**src/rtl/ingress_classifier.sv**
```systemverilog
// Per-port ingress stage: buffers each frame, resolves its egress port through the
// shared MAC table, then replays the frame contiguously to the crossbar.
module ingress_classifier #(
   parameter int unsigned P_PORT_ID         = 0,
   parameter int unsigned P_FIFO_ADDR_WIDTH = 6,
   parameter int unsigned P_LKP_TIMEOUT     = 8
) (
   input  logic        clk_i,
   input  logic        rst_i,
   input  logic [7:0]  in_data_i,
   input  logic        in_valid_i,
   input  logic        in_last_i,
   output logic        lkp_req_o,
   output logic [47:0] lkp_da_o,
   output logic [47:0] lkp_sa_o,
   input  logic        lkp_ack_i,
   input  logic [2:0]  lkp_dest_i,
   output logic [7:0]  rx_data_o,
   output logic        rx_done_o,
   output logic [2:0]  rx_dest_o,
   output logic        stat_drop_o,
   output logic        stat_flood_o
);
   localparam int unsigned AW         = P_FIFO_ADDR_WIDTH;
   localparam int unsigned DEPTH      = 1 << AW;
   localparam int unsigned TMR_W      = $clog2(P_LKP_TIMEOUT + 1);
   localparam logic [2:0]  IDLE_DEST  = 3'(P_PORT_ID);
   localparam logic [2:0]  FLOOD_DEST = 3'd4;

   typedef struct packed {
      logic [2:0] dest;
      logic       drop;
   } desc_t;

   typedef enum logic [1:0] {S_IDLE, S_STREAM, S_DISCARD, S_GAP} state_t;

   // write side: arm after an idle cycle, count bytes, capture DA/SA
   logic        armed, accept, new_full, new_runt;
   logic [3:0]  cnt;
   logic [87:0] cap;

   assign accept   = in_valid_i && armed;
   assign new_full = accept && (cnt == 4'd11);
   assign new_runt = accept && in_last_i && (cnt < 4'd11);

   always_ff @(posedge clk_i) begin
      if (rst_i) begin
         armed <= 1'b0;
         cnt   <= '0;
         cap   <= '0;
      end else begin
         armed <= armed | ~in_valid_i;
         if (accept) begin
            if (in_last_i)          cnt <= '0;
            else if (cnt != 4'd12)  cnt <= cnt + 4'd1;
            if (cnt < 4'd11)        cap <= {cap[79:0], in_data_i};
         end
      end
   end

   // byte FIFO of {last, data}
   logic [8:0]  b_mem [DEPTH];
   logic [AW:0] b_wr, b_rd;
   logic        b_full, b_empty, b_push, b_pop;
   logic [8:0]  b_head;

   assign b_full  = (b_wr[AW] != b_rd[AW]) && (b_wr[AW-1:0] == b_rd[AW-1:0]);
   assign b_empty = (b_wr == b_rd);
   assign b_push  = accept && !b_full;
   assign b_head  = b_mem[b_rd[AW-1:0]];

   always_ff @(posedge clk_i) begin
      if (b_push) b_mem[b_wr[AW-1:0]] <= {in_last_i, in_data_i};
   end

   always_ff @(posedge clk_i) begin
      if (rst_i) begin
         b_wr <= '0;
         b_rd <= '0;
      end else begin
         if (b_push) b_wr <= b_wr + (AW+1)'(1);
         if (b_pop)  b_rd <= b_rd + (AW+1)'(1);
      end
   end

   // lookup control: one request in flight, one job may wait behind it
   logic             pend_valid, pend_runt;
   logic [95:0]      pend_addr, issue_addr;
   logic             issue_pend, issue_new, hold_new, issue_full, issue_runt;
   logic             ack_hit, tmo_hit, d_push;
   logic [TMR_W-1:0] tmr;
   desc_t            d_in;

   always_comb begin
      issue_pend = 1'b0;
      issue_new  = 1'b0;
      hold_new   = 1'b0;
      if (!lkp_req_o) begin
         if (pend_valid) begin
            issue_pend = 1'b1;
            hold_new   = new_full || new_runt;
         end else begin
            issue_new  = new_full || new_runt;
         end
      end else begin
         hold_new = new_full || new_runt;
      end
      issue_runt = issue_pend ? pend_runt : (issue_new && new_runt);
      issue_full = issue_pend ? !pend_runt : (issue_new && new_full);
      issue_addr = issue_pend ? pend_addr : {cap, in_data_i};
      ack_hit    = lkp_req_o && lkp_ack_i;
      tmo_hit    = lkp_req_o && !lkp_ack_i && (tmr == TMR_W'(P_LKP_TIMEOUT - 1));
      d_push     = ack_hit || tmo_hit || issue_runt;
      d_in       = '{dest: IDLE_DEST, drop: 1'b1};
      if (ack_hit) begin
         d_in.dest = (lkp_dest_i > FLOOD_DEST) ? FLOOD_DEST : lkp_dest_i;
         d_in.drop = (lkp_dest_i == IDLE_DEST);
      end else if (tmo_hit) begin
         d_in = '{dest: FLOOD_DEST, drop: 1'b0};
      end
   end

   always_ff @(posedge clk_i) begin
      if (rst_i) begin
         lkp_req_o    <= 1'b0;
         lkp_da_o     <= '0;
         lkp_sa_o     <= '0;
         tmr          <= '0;
         pend_valid   <= 1'b0;
         pend_runt    <= 1'b0;
         pend_addr    <= '0;
         stat_flood_o <= 1'b0;
      end else begin
         stat_flood_o <= tmo_hit;
         if (issue_full) begin
            lkp_req_o            <= 1'b1;
            {lkp_da_o, lkp_sa_o} <= issue_addr;
            tmr                  <= '0;
         end else if (ack_hit || tmo_hit) begin
            lkp_req_o <= 1'b0;
         end else if (lkp_req_o) begin
            tmr <= tmr + TMR_W'(1);
         end
         if (hold_new) begin
            pend_valid <= 1'b1;
            pend_runt  <= new_runt;
            pend_addr  <= {cap, in_data_i};
         end else if (issue_pend) begin
            pend_valid <= 1'b0;
         end
      end
   end

   // two-entry descriptor FIFO
   desc_t      d_mem [2];
   logic       d_wr, d_rd, d_pop, d_full;
   logic [1:0] d_cnt;
   desc_t      d_head;

   assign d_full = (d_cnt == 2'd2);
   assign d_head = d_mem[d_rd];

   always_ff @(posedge clk_i) begin
      if (rst_i) begin
         d_mem[0] <= '0;
         d_mem[1] <= '0;
         d_wr     <= 1'b0;
         d_rd     <= 1'b0;
         d_cnt    <= '0;
      end else begin
         if (d_push && !d_full) begin
            d_mem[d_wr] <= d_in;
            d_wr        <= ~d_wr;
         end
         if (d_pop) d_rd <= ~d_rd;
         case ({d_push && !d_full, d_pop})
            2'b10:   d_cnt <= d_cnt + 2'd1;
            2'b01:   d_cnt <= d_cnt - 2'd1;
            default: d_cnt <= d_cnt;
         endcase
      end
   end

   always_ff @(posedge clk_i) begin
      if (!rst_i) begin
         assert (!(accept && b_full)) else $error("ingress_classifier: byte FIFO overflow");
         assert (!(d_push && d_full)) else $error("ingress_classifier: descriptor FIFO overflow");
      end
   end

   // read FSM: replay or discard one frame per descriptor
   state_t     state, state_nxt;
   logic [2:0] cur_dest, cur_dest_nxt, dest_nxt;
   logic [7:0] data_nxt;
   logic       done_nxt, drop_nxt;

   always_comb begin
      state_nxt    = state;
      b_pop        = 1'b0;
      d_pop        = 1'b0;
      data_nxt     = '0;
      done_nxt     = 1'b0;
      dest_nxt     = IDLE_DEST;
      drop_nxt     = 1'b0;
      cur_dest_nxt = cur_dest;
      case (state)
         S_IDLE: begin
            if (d_cnt != 2'd0 && !b_empty) begin
               d_pop = 1'b1;
               b_pop = 1'b1;
               if (d_head.drop) begin
                  drop_nxt  = b_head[8];
                  state_nxt = b_head[8] ? S_GAP : S_DISCARD;
               end else begin
                  data_nxt     = b_head[7:0];
                  done_nxt     = b_head[8];
                  dest_nxt     = d_head.dest;
                  cur_dest_nxt = d_head.dest;
                  state_nxt    = b_head[8] ? S_GAP : S_STREAM;
               end
            end
         end
         S_STREAM: begin
            if (!b_empty) begin
               b_pop    = 1'b1;
               data_nxt = b_head[7:0];
               done_nxt = b_head[8];
               dest_nxt = cur_dest;
               if (b_head[8]) state_nxt = S_GAP;
            end
         end
         S_DISCARD: begin
            if (!b_empty) begin
               b_pop = 1'b1;
               if (b_head[8]) begin
                  drop_nxt  = 1'b1;
                  state_nxt = S_GAP;
               end
            end
         end
         S_GAP:   state_nxt = S_IDLE;
         default: state_nxt = S_IDLE;
      endcase
   end

   always_ff @(posedge clk_i) begin
      if (rst_i) begin
         state       <= S_IDLE;
         cur_dest    <= IDLE_DEST;
         rx_data_o   <= '0;
         rx_done_o   <= 1'b0;
         rx_dest_o   <= IDLE_DEST;
         stat_drop_o <= 1'b0;
      end else begin
         state       <= state_nxt;
         cur_dest    <= cur_dest_nxt;
         rx_data_o   <= data_nxt;
         rx_done_o   <= done_nxt;
         rx_dest_o   <= dest_nxt;
         stat_drop_o <= drop_nxt;
      end
   end
endmodule

```
**config.mk**
```make
export PLATFORM = ihp-sg13g2
export DESIGN_NAME = ingress_classifier
export DESIGN_NICKNAME = d
export VERILOG_FILES = /design/src/rtl/ingress_classifier.sv
export SDC_FILE = /design/constraint.sdc
export NUM_CORES = 1
export LEC_CHECK = 0
export BUFFER_PORTS_ARGS = -buffer_cell sg13g2_buf_2
export CAP_MARGIN = 20
export CORE_AREA = 22 22 403 406
export CTS_BUF_LIST = sg13g2_buf_8
export DETAILED_ROUTE_END_ITERATION = 12
export DIE_AREA = 0 0 425 428
export GPL_ROUTABILITY_DRIVEN = 0
export PLACE_DENSITY = 0.75
export SLEW_MARGIN = 15
export SYNTH_ARGS = -nofsm -noshare
export SYNTH_HDL_FRONTEND = slang
export SYNTH_SLANG_ARGS = --single-unit
export TNS_END_PERCENT = 1
```
**constraint.sdc**
```tcl
create_clock -name clk_i -period 3.8 [get_ports clk_i]
set_input_delay 0.76 -clock clk_i [delete_from_list [all_inputs] [get_ports clk_i]]
set_output_delay 0.76 -clock clk_i [all_outputs]
set_load 0.005 [all_outputs]
```
==> metrics.csv, run 1 <==
stage;metric;value;unit
global_route;vias in the first global route;29200;
drt;TritonRoute pass-1 iters;4;
timing;Final Hold Violating Endpoints;0;
pwr;P_sw;0.00291;W
timing;period utilization;65.3;%
worst_setup_path;CP endpoint kind;register;
timing;max-fanout violation count;2;
timing;Final setup viols;0;
synthesis;area leader, netlist;dfrbpq_1;
drt;Vias per Instance;5.78;
die;Initial Utilization;54.6;%
clock_tree;post-CTS setup buffers;0;
drt;via count;27100;
synthesis;most common cell in the synthesized netlist;dfrbpq_1;
synthesis;list of most frequent post-synthesis cells;dfrbpq_1, mux2_1, nand2_1;
die;Die W;425;um
clock_tree;CTS Sinks;920;
synthesis;ys flop type;dfrbpq_1;
synthesis;Synth Register Bits;920;
global_route;Metal2 Use GR;23.5;%
pwr;maximum VDD drop;4.48;mV
timing;highest clock rate;403;MHz
pwr;Comb power frac;2.6;%
timing;Setup Skew;0.0167;ns
status;outcome;finished, violations left;
synthesis;synth top area cells;dfrbpq_1, mux2_1, mux4_1;
final_layout;layout cell share with drive strength beyond 1;7.30;%
global_route;GR peak layer;Metal2;
worst_setup_path;Critical Path Source Type;register;
synthesis;Gate Count Post-Synth;3414;
drt;wirelength, routed;140000;um
drt;drc violations;0;
synthesis;Syn. warnings;1;
place;dpl cells;4491;
worst_setup_path;CP max FO;8;
clock_tree;H-tree depth;5;
final_layout;# nets final;4674;
worst_setup_path;WS Path Type;reg2reg;
clock_tree;CTS hold repair buffers;0;
pwr;Leak;3960;nW
timing;RSZ-0062 raised after global routing;false;
flow_run;max cap viols;0;
drt;DR WL/cell;30.0;um
pwr;Sw Ratio;14.7;%
global_route;global-route wire length before repair;214000;um
clock_tree;Max Root-Sink Buffers;4;
die;die height;428;um
synthesis;count of cell types in the netlist;39;
status;violated checks;max-fanout violations;
die;core area;145000;um2
timing;Final Slew Violations;0;
global_route;antenna violations before repair;3;
final_layout;non-filler cells, final;4679;
global_route;Total Routing Usage GR;9.88;%
pwr;cell area power density;220;nW/um2
place;IO Port Bufs;126;
timing;worst-margin pin slew;0.833;ns
die;Core Rows;101;
global_route;Metal3 Use GR;16.6;%
clock_tree;CTS tree;done;
drt;Antenna Nets Post-Route;0;
pwr;Seq pwr share;67.1;%
synthesis;area fraction of the dominant cell type after synthesis;56.8;%
die;Taps Inserted;0;
global_route;largest net degree at the start of global routing;17;
timing;Slew headroom;66.8;%
final_layout;fillers;7000;
clock_tree;post-CTS sizing;0;
timing;TNS Setup;0;ns
synthesis;synthesized area;79300;um2
global_route;Metal4 Usage GRT;0.0529;%
clock_tree;Num CTS Buffers;165;
synthesis;Post-Syn Area per Cell;23.2;um2
final_layout;synth-to-layout area growth;13.0;%
clock_tree;root buffer cell;buf_8;
drt;Iteration-0 DRC Markers;1089;
clock_tree;clk slew on worst S/H paths;0.03;ns
worst_setup_path;CP Data Required Time;4.13;ns
worst_setup_path;Crit path arrival time;2.81;ns
place;DP HPWL;106000;um
pwr;clock power share;30.3;%
synthesis;sequential area share after synthesis;56.8;%
global_route;grt ovf;0;
die;Die ar.;182000;um2
timing;Final min period;2.48;ns
pwr;Internal;0.0168;W
min_path;HP Class;reg2reg;
clock_tree;clock latency on the worst-skew pair;0.45;ns
die;I/O pin count;127;
[final cells by class]
cell class	instances	area, um2	area share (%)
tie cells	920	6680	7.45
clock buffers	177	4170	4.66
clock inverters	3	29.0	0.0324
repair buffers	526	4080	4.55
diodes	8	43.5	0.0486
flip-flops and latches	920	45100	50.3
multi-input cells	2100	29400	32.8
inverters	25	136	0.152
[flip-flops by register name, summed over array words and instances, names as in the netlist, 2 cells and up, named ones only]
signal	flops
lkp_da_o	48
cap	88
d_cnt	2
cur_dest	3
b_mem	576
lkp_sa_o	48
rx_data_o	8
pend_addr	96
cnt	4
state	2
d_mem	8
tmr	4
b_wr	7
b_rd	7
rx_dest_o	3
[critical path, cell delays in order (launching register included)]
cell and delay, ns:
dfrbpq_1 0.26, inv_1 0.12, nand2_1 0.36, nor2_1 0.60
buf_1 0.24, nand3_1 0.25, buf_1 0.32, mux2_1 0.20
[per-stage QoR]
step / utilization, % / hold slack (ns) / setup WS (ns) / power [W] / area (um2)
after floorplan: - / 0.277 / 1.97 / 0.0137 / 86000
after global placement: 58.8 / 0.285 / 1.05 / 0.0138 / 85400
after detailed placement: 58.8 / 0.290 / 1.02 / 0.0139 / 85400
after CTS: 61.7 / 0.299 / 1.44 / 0.0197 / 89600
after global routing: 61.7 / 0.310 / 1.25 / 0.0202 / 89600
final: 61.7 / 0.296 / 1.32 / 0.0197 / 89600
[worst paths after layout]
path                  from            end  slack (ns)  cells after the start
min reg2reg  pend_addr[85]  pend_addr[85]        0.30                      2
max reg2reg        b_wr[0]   b_mem[20][3]        1.32                      7
min          pend_addr[85]  pend_addr[85]        0.30                      2
max                b_wr[0]   b_mem[20][3]        1.32                      7
[power by group through the flow]
stage	clock (W)	sequential (W)	combinational, W
6_report	0.00597	0.0132	0.000512
5_1_grt	0.00636	0.0132	0.000570
4_1_cts	0.00600	0.0132	0.000495
3_5_place_dp	0	0.0134	0.000493
3_3_place_gp	0	0.0134	0.000488
2_1_floorplan	0	0.0133	0.000372
[metal layers]
| metal | routed length, um | part of all wire, % |
|---|---|---|
| Metal4 | 2120 | 1.5 |
| Metal2 | 73600 | 53 |
| Metal5 | 72 | 0.051 |
| Metal3 | 64400 | 46 |
[layout by cell type (no fill, tap or decap), types with 4 or more instances in the layout]
cell type / count
dfrbpq_1: 920
nor2_1: 235
nor3_1: 131
nand3_1: 51
xnor2_1: 20
inv_1: 27
nor3_2: 6
nor4_1: 6
nor2b_1: 23
nand3b_1: 6
buf_1: 389
tiehi: 920
antennanp: 8
nand4_1: 7
a21oi_1: 221
mux2_1: 707
a22oi_1: 12
o21ai_1: 27
a21oi_2: 4
nor2_2: 6
nand2_2: 4
buf_8: 177
mux4_1: 164
and2_1: 20
a21o_1: 6
nand2_1: 406
xor2_1: 4
buf_2: 135
or2_1: 8
nand2b_1: 10
[cell families after synthesis]
logic type	count (synthesis)	share of synthesized area [%]
flops	920	56.8
buf+inv	393	6.07
other cells	1	0.00915
xor+xnor	24	0.439
compound gates	272	3.21
simple gates	933	9.41
mux	871	24.0
No activity file was read; power rests on OpenSTA's default activity.
==> run 2: changes to the inputs <==
- clock period: 3.8 -> 2.6 ns (I/O delays scaled with it)
==> run 2 against run 1 <==
  * The flow still finishes with violations (max-fanout violations)
  * Flip-flop and latch count did not move
  * Worst setup slack got worse by 0.86 ns
  * Sequential power is 46% higher
  * Critical path type unchanged
  * Critical endpoint is now rx_data_o[0]
  * Largest cell class unchanged
==> metrics.csv, run 2 (same netlist as run 1, synthesis figures left out) <==
stage;metric;value;unit;change
drt;Metal4 routed WL;2090;um;was 2120 um
clock_tree;clock latency on the worst-skew pair;0.44;ns;was 0.45 ns
clock_tree;CTS hold repair buffers;0;;unchanged
min_path;HP Class;in2reg;;was reg2reg
pwr;Seq pwr share;67.1;%;about the same
timing;worst-margin pin slew;0.588;ns;was 0.833 ns
final_layout;Multi-input gate area;29400;um2;unchanged
worst_setup_path;Critical Path Source Type;register;;unchanged
final_layout;final instance area;90300;um2;was 89600 um2
die;Core Rows;101;;unchanged
pwr;cell area power density;319;nW/um2;was 220 nW/um2
die;Initial Utilization;54.6;%;unchanged
final_layout;Antenna diodes;0;;was 8
final_layout;layout cell share with drive strength beyond 1;8.37;%;was 7.30%
worst_setup_path;flop-to-flop setup slack;0.46;ns;was 1.32 ns
die;Die W;425;um;unchanged
timing;Final setup viols;0;;unchanged
die;Taps Inserted;0;;unchanged
pwr;clock power share;30.2;%;was 30.3%
final_layout;most frequent cells in the layout;dfrbpq_1, tiehi, mux2_1;;unchanged
clock_tree;CTS Sinks;920;;unchanged
timing;max-fanout violation count;1;;was 2
timing;Setup Skew;0.0112;ns;was 0.0167 ns
die;I/O pin count;127;;unchanged
pwr;Sw Ratio;14.7;%;about the same
flow_run;max cap viols;0;;unchanged
final_layout;max FFs per register;576;;unchanged
drt;Metal3 wire len;65900;um;was 64400 um
clock_tree;clk slew on worst S/H paths;0.03;ns;about the same
timing;Slew headroom;76.6;%;was 66.8%
final_layout;synth-to-layout area growth;13.8;%;was 13.0%
timing;RSZ-0062 raised after global routing;false;;unchanged
drt;TritonRoute pass-1 iters;5;;was 4
clock_tree;Num CTS Buffers;165;;unchanged
min_path;HP Start;in_valid_i;;was pend_addr[85]
status;violated checks;max-fanout violations;;unchanged
pwr;Internal;0.0246;W;was 0.0168 W
drt;Vias per Instance;5.78;;about the same
timing;highest clock rate;467;MHz;was 403 MHz
global_route;global-route wire length before repair;216000;um;was 214000 um
pwr;Comb power frac;2.6;%;about the same
global_route;antenna violations before repair;1;;was 3
die;core area;145000;um2;unchanged
final_layout;# nets final;4733;;was 4674
worst_setup_path;Crit path arrival time;2.45;ns;was 2.81 ns
timing;setup ws final;0.458;ns;was 1.32 ns
clock_tree;post-CTS sizing;0;;unchanged
clock_tree;post-CTS setup buffers;0;;unchanged
global_route;Total Routing Usage GR;9.96;%;was 9.88%
clock_tree;CTS tree;done;;unchanged
clock_tree;root buffer cell;buf_8;;unchanged
global_route;grt ovf;0;;unchanged
place;area post-placement;86000;um2;was 85400 um2
worst_setup_path;reg2reg end;rx_data_o[0];;was b_mem[20][3]
die;die height;428;um;unchanged
drt;wl on Metal2;72800;um;was 73600 um
final_layout;fillers;6897;;was 7000
drt;via count;27300;;was 27100
timing;TNS Setup;0;ns;unchanged
drt;wirelength, routed;141000;um;was 140000 um
worst_setup_path;FF-to-FF path depth;8;;was 7
timing;Final Slew Violations;0;;unchanged
final_layout;Storage cell area;45100;um2;unchanged
timing;worst hold margin;0.251;ns;was 0.296 ns
place;DP HPWL;108000;um;was 106000 um
worst_setup_path;CP Data Required Time;2.91;ns;was 4.13 ns
clock_tree;H-tree depth;5;;unchanged
worst_setup_path;CP max FO;7;;was 8
worst_setup_path;critical path endpoint;rx_data_o[0];;was b_mem[20][3]
drt;Antenna Nets Post-Route;0;;unchanged
clock_tree;Max Root-Sink Buffers;4;;unchanged
status;outcome;finished, violations left;;unchanged
timing;period utilization;82.4;%;was 65.3%
global_route;largest net degree at the start of global routing;17;;unchanged
worst_setup_path;CP endpoint kind;register;;unchanged
place;IO Port Bufs;126;;unchanged
drt;DR WL/cell;29.8;um;was 30.0 um
pwr;Leak;3940;nW;was 3960 nW
pwr;maximum VDD drop;4.78;mV;was 4.48 mV
drt;drc violations;0;;unchanged
drt;Iteration-0 DRC Markers;1273;;was 1089
timing;Final min period;2.14;ns;was 2.48 ns
timing;Final Hold Violating Endpoints;0;;unchanged
worst_setup_path;WS Path Type;reg2reg;;unchanged
die;Die ar.;182000;um2;unchanged
global_route;vias in the first global route;29600;;was 29200
pwr;P_sw;0.00422;W;was 0.00291 W
place;Place WS;0.363;ns;was 1.02 ns
## run 2: cell count changes in the layout (fill, tap and decap cells not counted)
cell / previous run / this run
buf_8: 177 / 182
buf_1: 389 / 393
buf_4: 2 / 12
antennanp: 8 / 0
buf_2: 135 / 175
## run 2: cell type report
cell class	instances	share of cell area (%)
Sequential cell	920	49.9
Inverter	25	0.151
Clock buffer	177	4.63
Tie cell	920	7.40
Multi-Input combinational cell	2100	32.6
Timing Repair Buffer	585	5.24
Clock inverter	3	0.0322
## run 2: routing by layer
| layer | share of wire [%] | track usage, % | vias to the layer above |
|---|---|---|---|
| Metal5 | 0.035 | 0 | - |
| Metal3 | 47 | 16.9 | 314 |
| Metal1 | - | - | 14500 |
| Metal4 | 1.5 | 0.0851 | 6 |
| Metal2 | 52 | 23.5 | 12500 |
## run 2: worst min path at each step
stage / to / slack [ns] / cells past startpoint
global placement: pend_addr[20] / 0.29 / 2
CTS: armed / 0.19 / 2
detailed placement: pend_addr[59] / 0.29 / 2
global route: armed / 0.17 / 2
floorplan: tmr[2] / 0.28 / 2
finish: armed / 0.25 / 2
## run 2: power groups by stage
stage               clock, W  sequential, W  combinational [W]
floorplan                  0         0.0195           0.000543
global placement           0         0.0195           0.000728
detailed placement         0         0.0195           0.000734
CTS                  0.00875         0.0193           0.000738
global route         0.00929         0.0193           0.000851
finish               0.00869         0.0193           0.000761
## run 2: critical path, cell delays in order, from the launching register on
cell and delay [ns]:
dfrbpq_1 0.47, buf_2 0.27, buf_2 0.22, mux4_1 0.27, nor2b_1 0.08, a21oi_1 0.24
mux4_1 0.28, a21oi_1 0.08, and2_1 0.12
## run 2: per-stage QoR
| stage | cells | power [W] | utilization [%] |
|---|---|---|---|
| CTS | 4730 | 0.0288 | 62.1 |
| global placement | 4550 | 0.0203 | 59.2 |
| floorplan | 4333 | 0.0200 | - |
| finish | 4730 | 0.0288 | 62.1 |
| detailed placement | 4550 | 0.0203 | 59.2 |
| global route | 4730 | 0.0295 | 62.1 |
==> run 3: changes to the inputs <==
- ABC_AREA: unset -> 1
- CORE_AREA: 22 22 403 406 -> 22 22 407 410
- DIE_AREA: 0 0 425 428 -> 0 0 429 432
- PLACE_DENSITY: 0.75 -> 0.74
- clock period: 2.6 -> 2.2 ns (I/O delays scaled with it)
==> run 3 against run 2 <==
  * The run still ends with max-fanout violations unresolved
  * Fmax up 8.9%
  * Highest routed layer unchanged
  * Final cell count is 37% higher
  * Hold slack lost 0.11 ns
==> metrics.csv, run 3 <==
stage;metric;value;unit;change
die;Initial Utilization;54.6;%;about the same
worst_setup_path;CP endpoint kind;register;;unchanged
die;core area;148000;um2;was 145000 um2
place;dpl cells;6303;;was 4550
die;Core Rows;102;;was 101
final_layout;max FFs per register;576;;unchanged
flow_run;max cap viols;0;;unchanged
timing;Final setup viols;0;;unchanged
worst_setup_path;CP max FO;7;;unchanged
final_layout;synth-to-layout area growth;14.9;%;was 13.8%
worst_setup_path;Critical Path Source Type;register;;unchanged
drt;via count;37100;;was 27300
global_route;largest net degree at the start of global routing;17;;unchanged
worst_setup_path;WS Path Type;reg2reg;;unchanged
clock_tree;CTS tree;done;;unchanged
final_layout;# nets final;6485;;was 4733
final_layout;fin util;62.7;%;was 62.1%
synthesis;synth top area cells;dfrbpq_1, o21ai_1, nand2_1;;was dfrbpq_1, mux2_1, mux4_1
final_layout;most frequent cells in the layout;o21ai_1, tiehi, dfrbpq_1;;was dfrbpq_1, tiehi, mux2_1
clock_tree;clock latency on the worst-skew pair;0.46;ns;was 0.44 ns
timing;Setup Skew;0.0239;ns;was 0.0112 ns
place;DP HPWL;126000;um;was 108000 um
die;Die W;429;um;was 425 um
place;IO Port Bufs;126;;unchanged
drt;wl on Metal2;84300;um;was 72800 um
global_route;Total Routing Usage GR;11.2;%;was 9.96%
synthesis;synthesized area;80900;um2;was 79300 um2
worst_setup_path;Crit path arrival time;2.29;ns;was 2.45 ns
global_route;vias in the first global route;36700;;was 29600
drt;Antenna Nets Post-Route;0;;unchanged
synthesis;ys flop type;dfrbpq_1;;unchanged
clock_tree;Num CTS Buffers;164;;was 165
synthesis;Syn. warnings;1;;unchanged
min_path;HP Class;in2reg;;unchanged
timing;Slew headroom;79.3;%;was 76.6%
timing;worst-margin pin slew;0.518;ns;was 0.588 ns
worst_setup_path;CP Data Required Time;2.52;ns;was 2.91 ns
drt;TritonRoute pass-1 iters;5;;unchanged
global_route;global-route wire length before repair;250000;um;was 216000 um
synthesis;count of cell types in the netlist;36;;was 39
synthesis;most common cell in the synthesized netlist;o21ai_1;;was dfrbpq_1
die;Die ar.;185000;um2;was 182000 um2
final_layout;Antenna diodes;0;;unchanged
pwr;Leak;3880;nW;was 3940 nW
drt;wirelength, routed;163000;um;was 141000 um
timing;worst hold margin;0.142;ns;was 0.251 ns
timing;RSZ-0062 raised after global routing;false;;unchanged
drt;Metal4 routed WL;7930;um;was 2090 um
synthesis;area fraction of the dominant cell type after synthesis;55.7;%;was 56.8%
status;violated checks;max-fanout violations;;unchanged
clock_tree;root buffer cell;buf_8;;unchanged
clock_tree;Max Root-Sink Buffers;4;;unchanged
timing;setup ws final;0.233;ns;was 0.458 ns
die;I/O pin count;127;;unchanged
synthesis;Post-Syn Area per Cell;16.2;um2;was 23.2 um2
status;outcome;finished, violations left;;unchanged
timing;Final min period;1.97;ns;was 2.14 ns
clock_tree;clk slew on worst S/H paths;0.03;ns;about the same
final_layout;commonest non-fill, non-tap cell in the layout;o21ai_1;;
clock_tree;H-tree depth;5;;unchanged
drt;Iteration-0 DRC Markers;2186;;was 1273
synthesis;Synth Register Bits;920;;unchanged
timing;period utilization;89.4;%;was 82.4%
final_layout;layout cell share with drive strength beyond 1;7.93;%;was 8.37%
timing;max-fanout violation count;1;;unchanged
synthesis;Gate Count Post-Synth;4985;;was 3414
pwr;maximum VDD drop;18.5;mV;was 4.78 mV
drt;Vias per Instance;5.72;;was 5.78
pwr;cell area power density;381;nW/um2;was 319 nW/um2
timing;Final Hold Violating Endpoints;0;;unchanged
global_route;grt ovf;0;;unchanged
global_route;antenna violations before repair;0;;was 1
synthesis;sequential area share after synthesis;55.7;%;was 56.8%
drt;drc violations;0;;unchanged
synthesis;area leader, netlist;dfrbpq_1;;unchanged
die;die height;432;um;was 428 um
synthesis;list of most frequent post-synthesis cells;o21ai_1, dfrbpq_1, nand2_1;;was dfrbpq_1, mux2_1, nand2_1
drt;Metal3 wire len;70700;um;was 65900 um
die;Taps Inserted;0;;unchanged
timing;Final Slew Violations;0;;unchanged
final_layout;non-filler cells, final;6480;;was 4730
drt;DR WL/cell;25.1;um;was 29.8 um
clock_tree;CTS Sinks;920;;unchanged
timing;highest clock rate;508;MHz;was 467 MHz
clock_tree;CTS hold repair buffers;0;;unchanged
timing;TNS Setup;0;ns;unchanged
place;Place WS;0.125;ns;was 0.363 ns
## run 3: cell type report
type / count / area [um2]
Sequential cell: 920 / 45100
Tie cell: 920 / 6680
Clock buffer: 177 / 4170
Multi-Input combinational cell: 3198 / 27600
Timing Repair Buffer: 868 / 7200
Fill cell: 7657 / 55300
Inverter: 397 / 2220
## run 3: worst paths after layout
path	start	endpoint	slack, ns	cells after the start
worst max-delay path	register	state[1]	0.23	15
worst min-delay path	lkp_ack_i	stat_flood_o	0.14	2
worst max register to register	register	state[1]	0.23	15
worst min register to register	lkp_da_o[28]	lkp_da_o[28]	0.28	2
## run 3: metrics by stage
stage	instance area, um2	power [W]
after floorplan	87600	0.0246
after global placement	88800	0.0253
after detailed placement	88800	0.0253
after CTS	93000	0.0354
after global routing	93000	0.0364
final	93000	0.0354
## run 3: worst max-delay path, cell delays in order, from the launching register on
cell and delay (ns):
dfrbpq_1 0.27, buf_2 0.21, buf_2 0.18, buf_2 0.14, nand3_1 0.10, nand3_1 0.06, nand2_1 0.07, nand2_1 0.04
nand3_1 0.20, nand3_1 0.13, buf_1 0.13, nand2_2 0.06, nand2_2 0.05, a21oi_2 0.07, nand2_1 0.04, a21oi_1 0.06
## run 3: what timing repair did
item / 4_1_cts / 5_1_grt
endpoints found under the hold margin: 0 / 0
resized for setup: 0 / 4
setup buffers: 0 / 0
setup endpoints to repair: 0 / 2
## run 3: report_power, final
| part | internal (W) | switching (W) |
|---|---|---|
| registers | 0.0230 | 0.000134 |
| logic | 0.000602 | 0.00144 |
| clock network | 0.00593 | 0.00439 |
## run 3: cell families (layout without fill, tap and decap cells)
group / after synthesis / count (layout) / synth area share, %
muxes: 12 / 12 / 0.269
AOI/OAI and AO/OA: 1675 / 1675 / 18.9
other: 1 / 920 / 0.00897
DFF: 920 / 920 / 55.7
xor gates and xnor gates: 9 / 9 / 0.161
buffers and inverters: 866 / 1442 / 10.1
and+or+nand+nor: 1502 / 1502 / 14.8
## run 3: metal layers
metal	part of all wire (%)	track usage [%]	vias to the layer above
Metal3	43	17.6	976
Metal5	0.043	0	-
Metal1	-	-	19300
Metal4	4.9	0.527	12
Metal2	52	27.5	16700
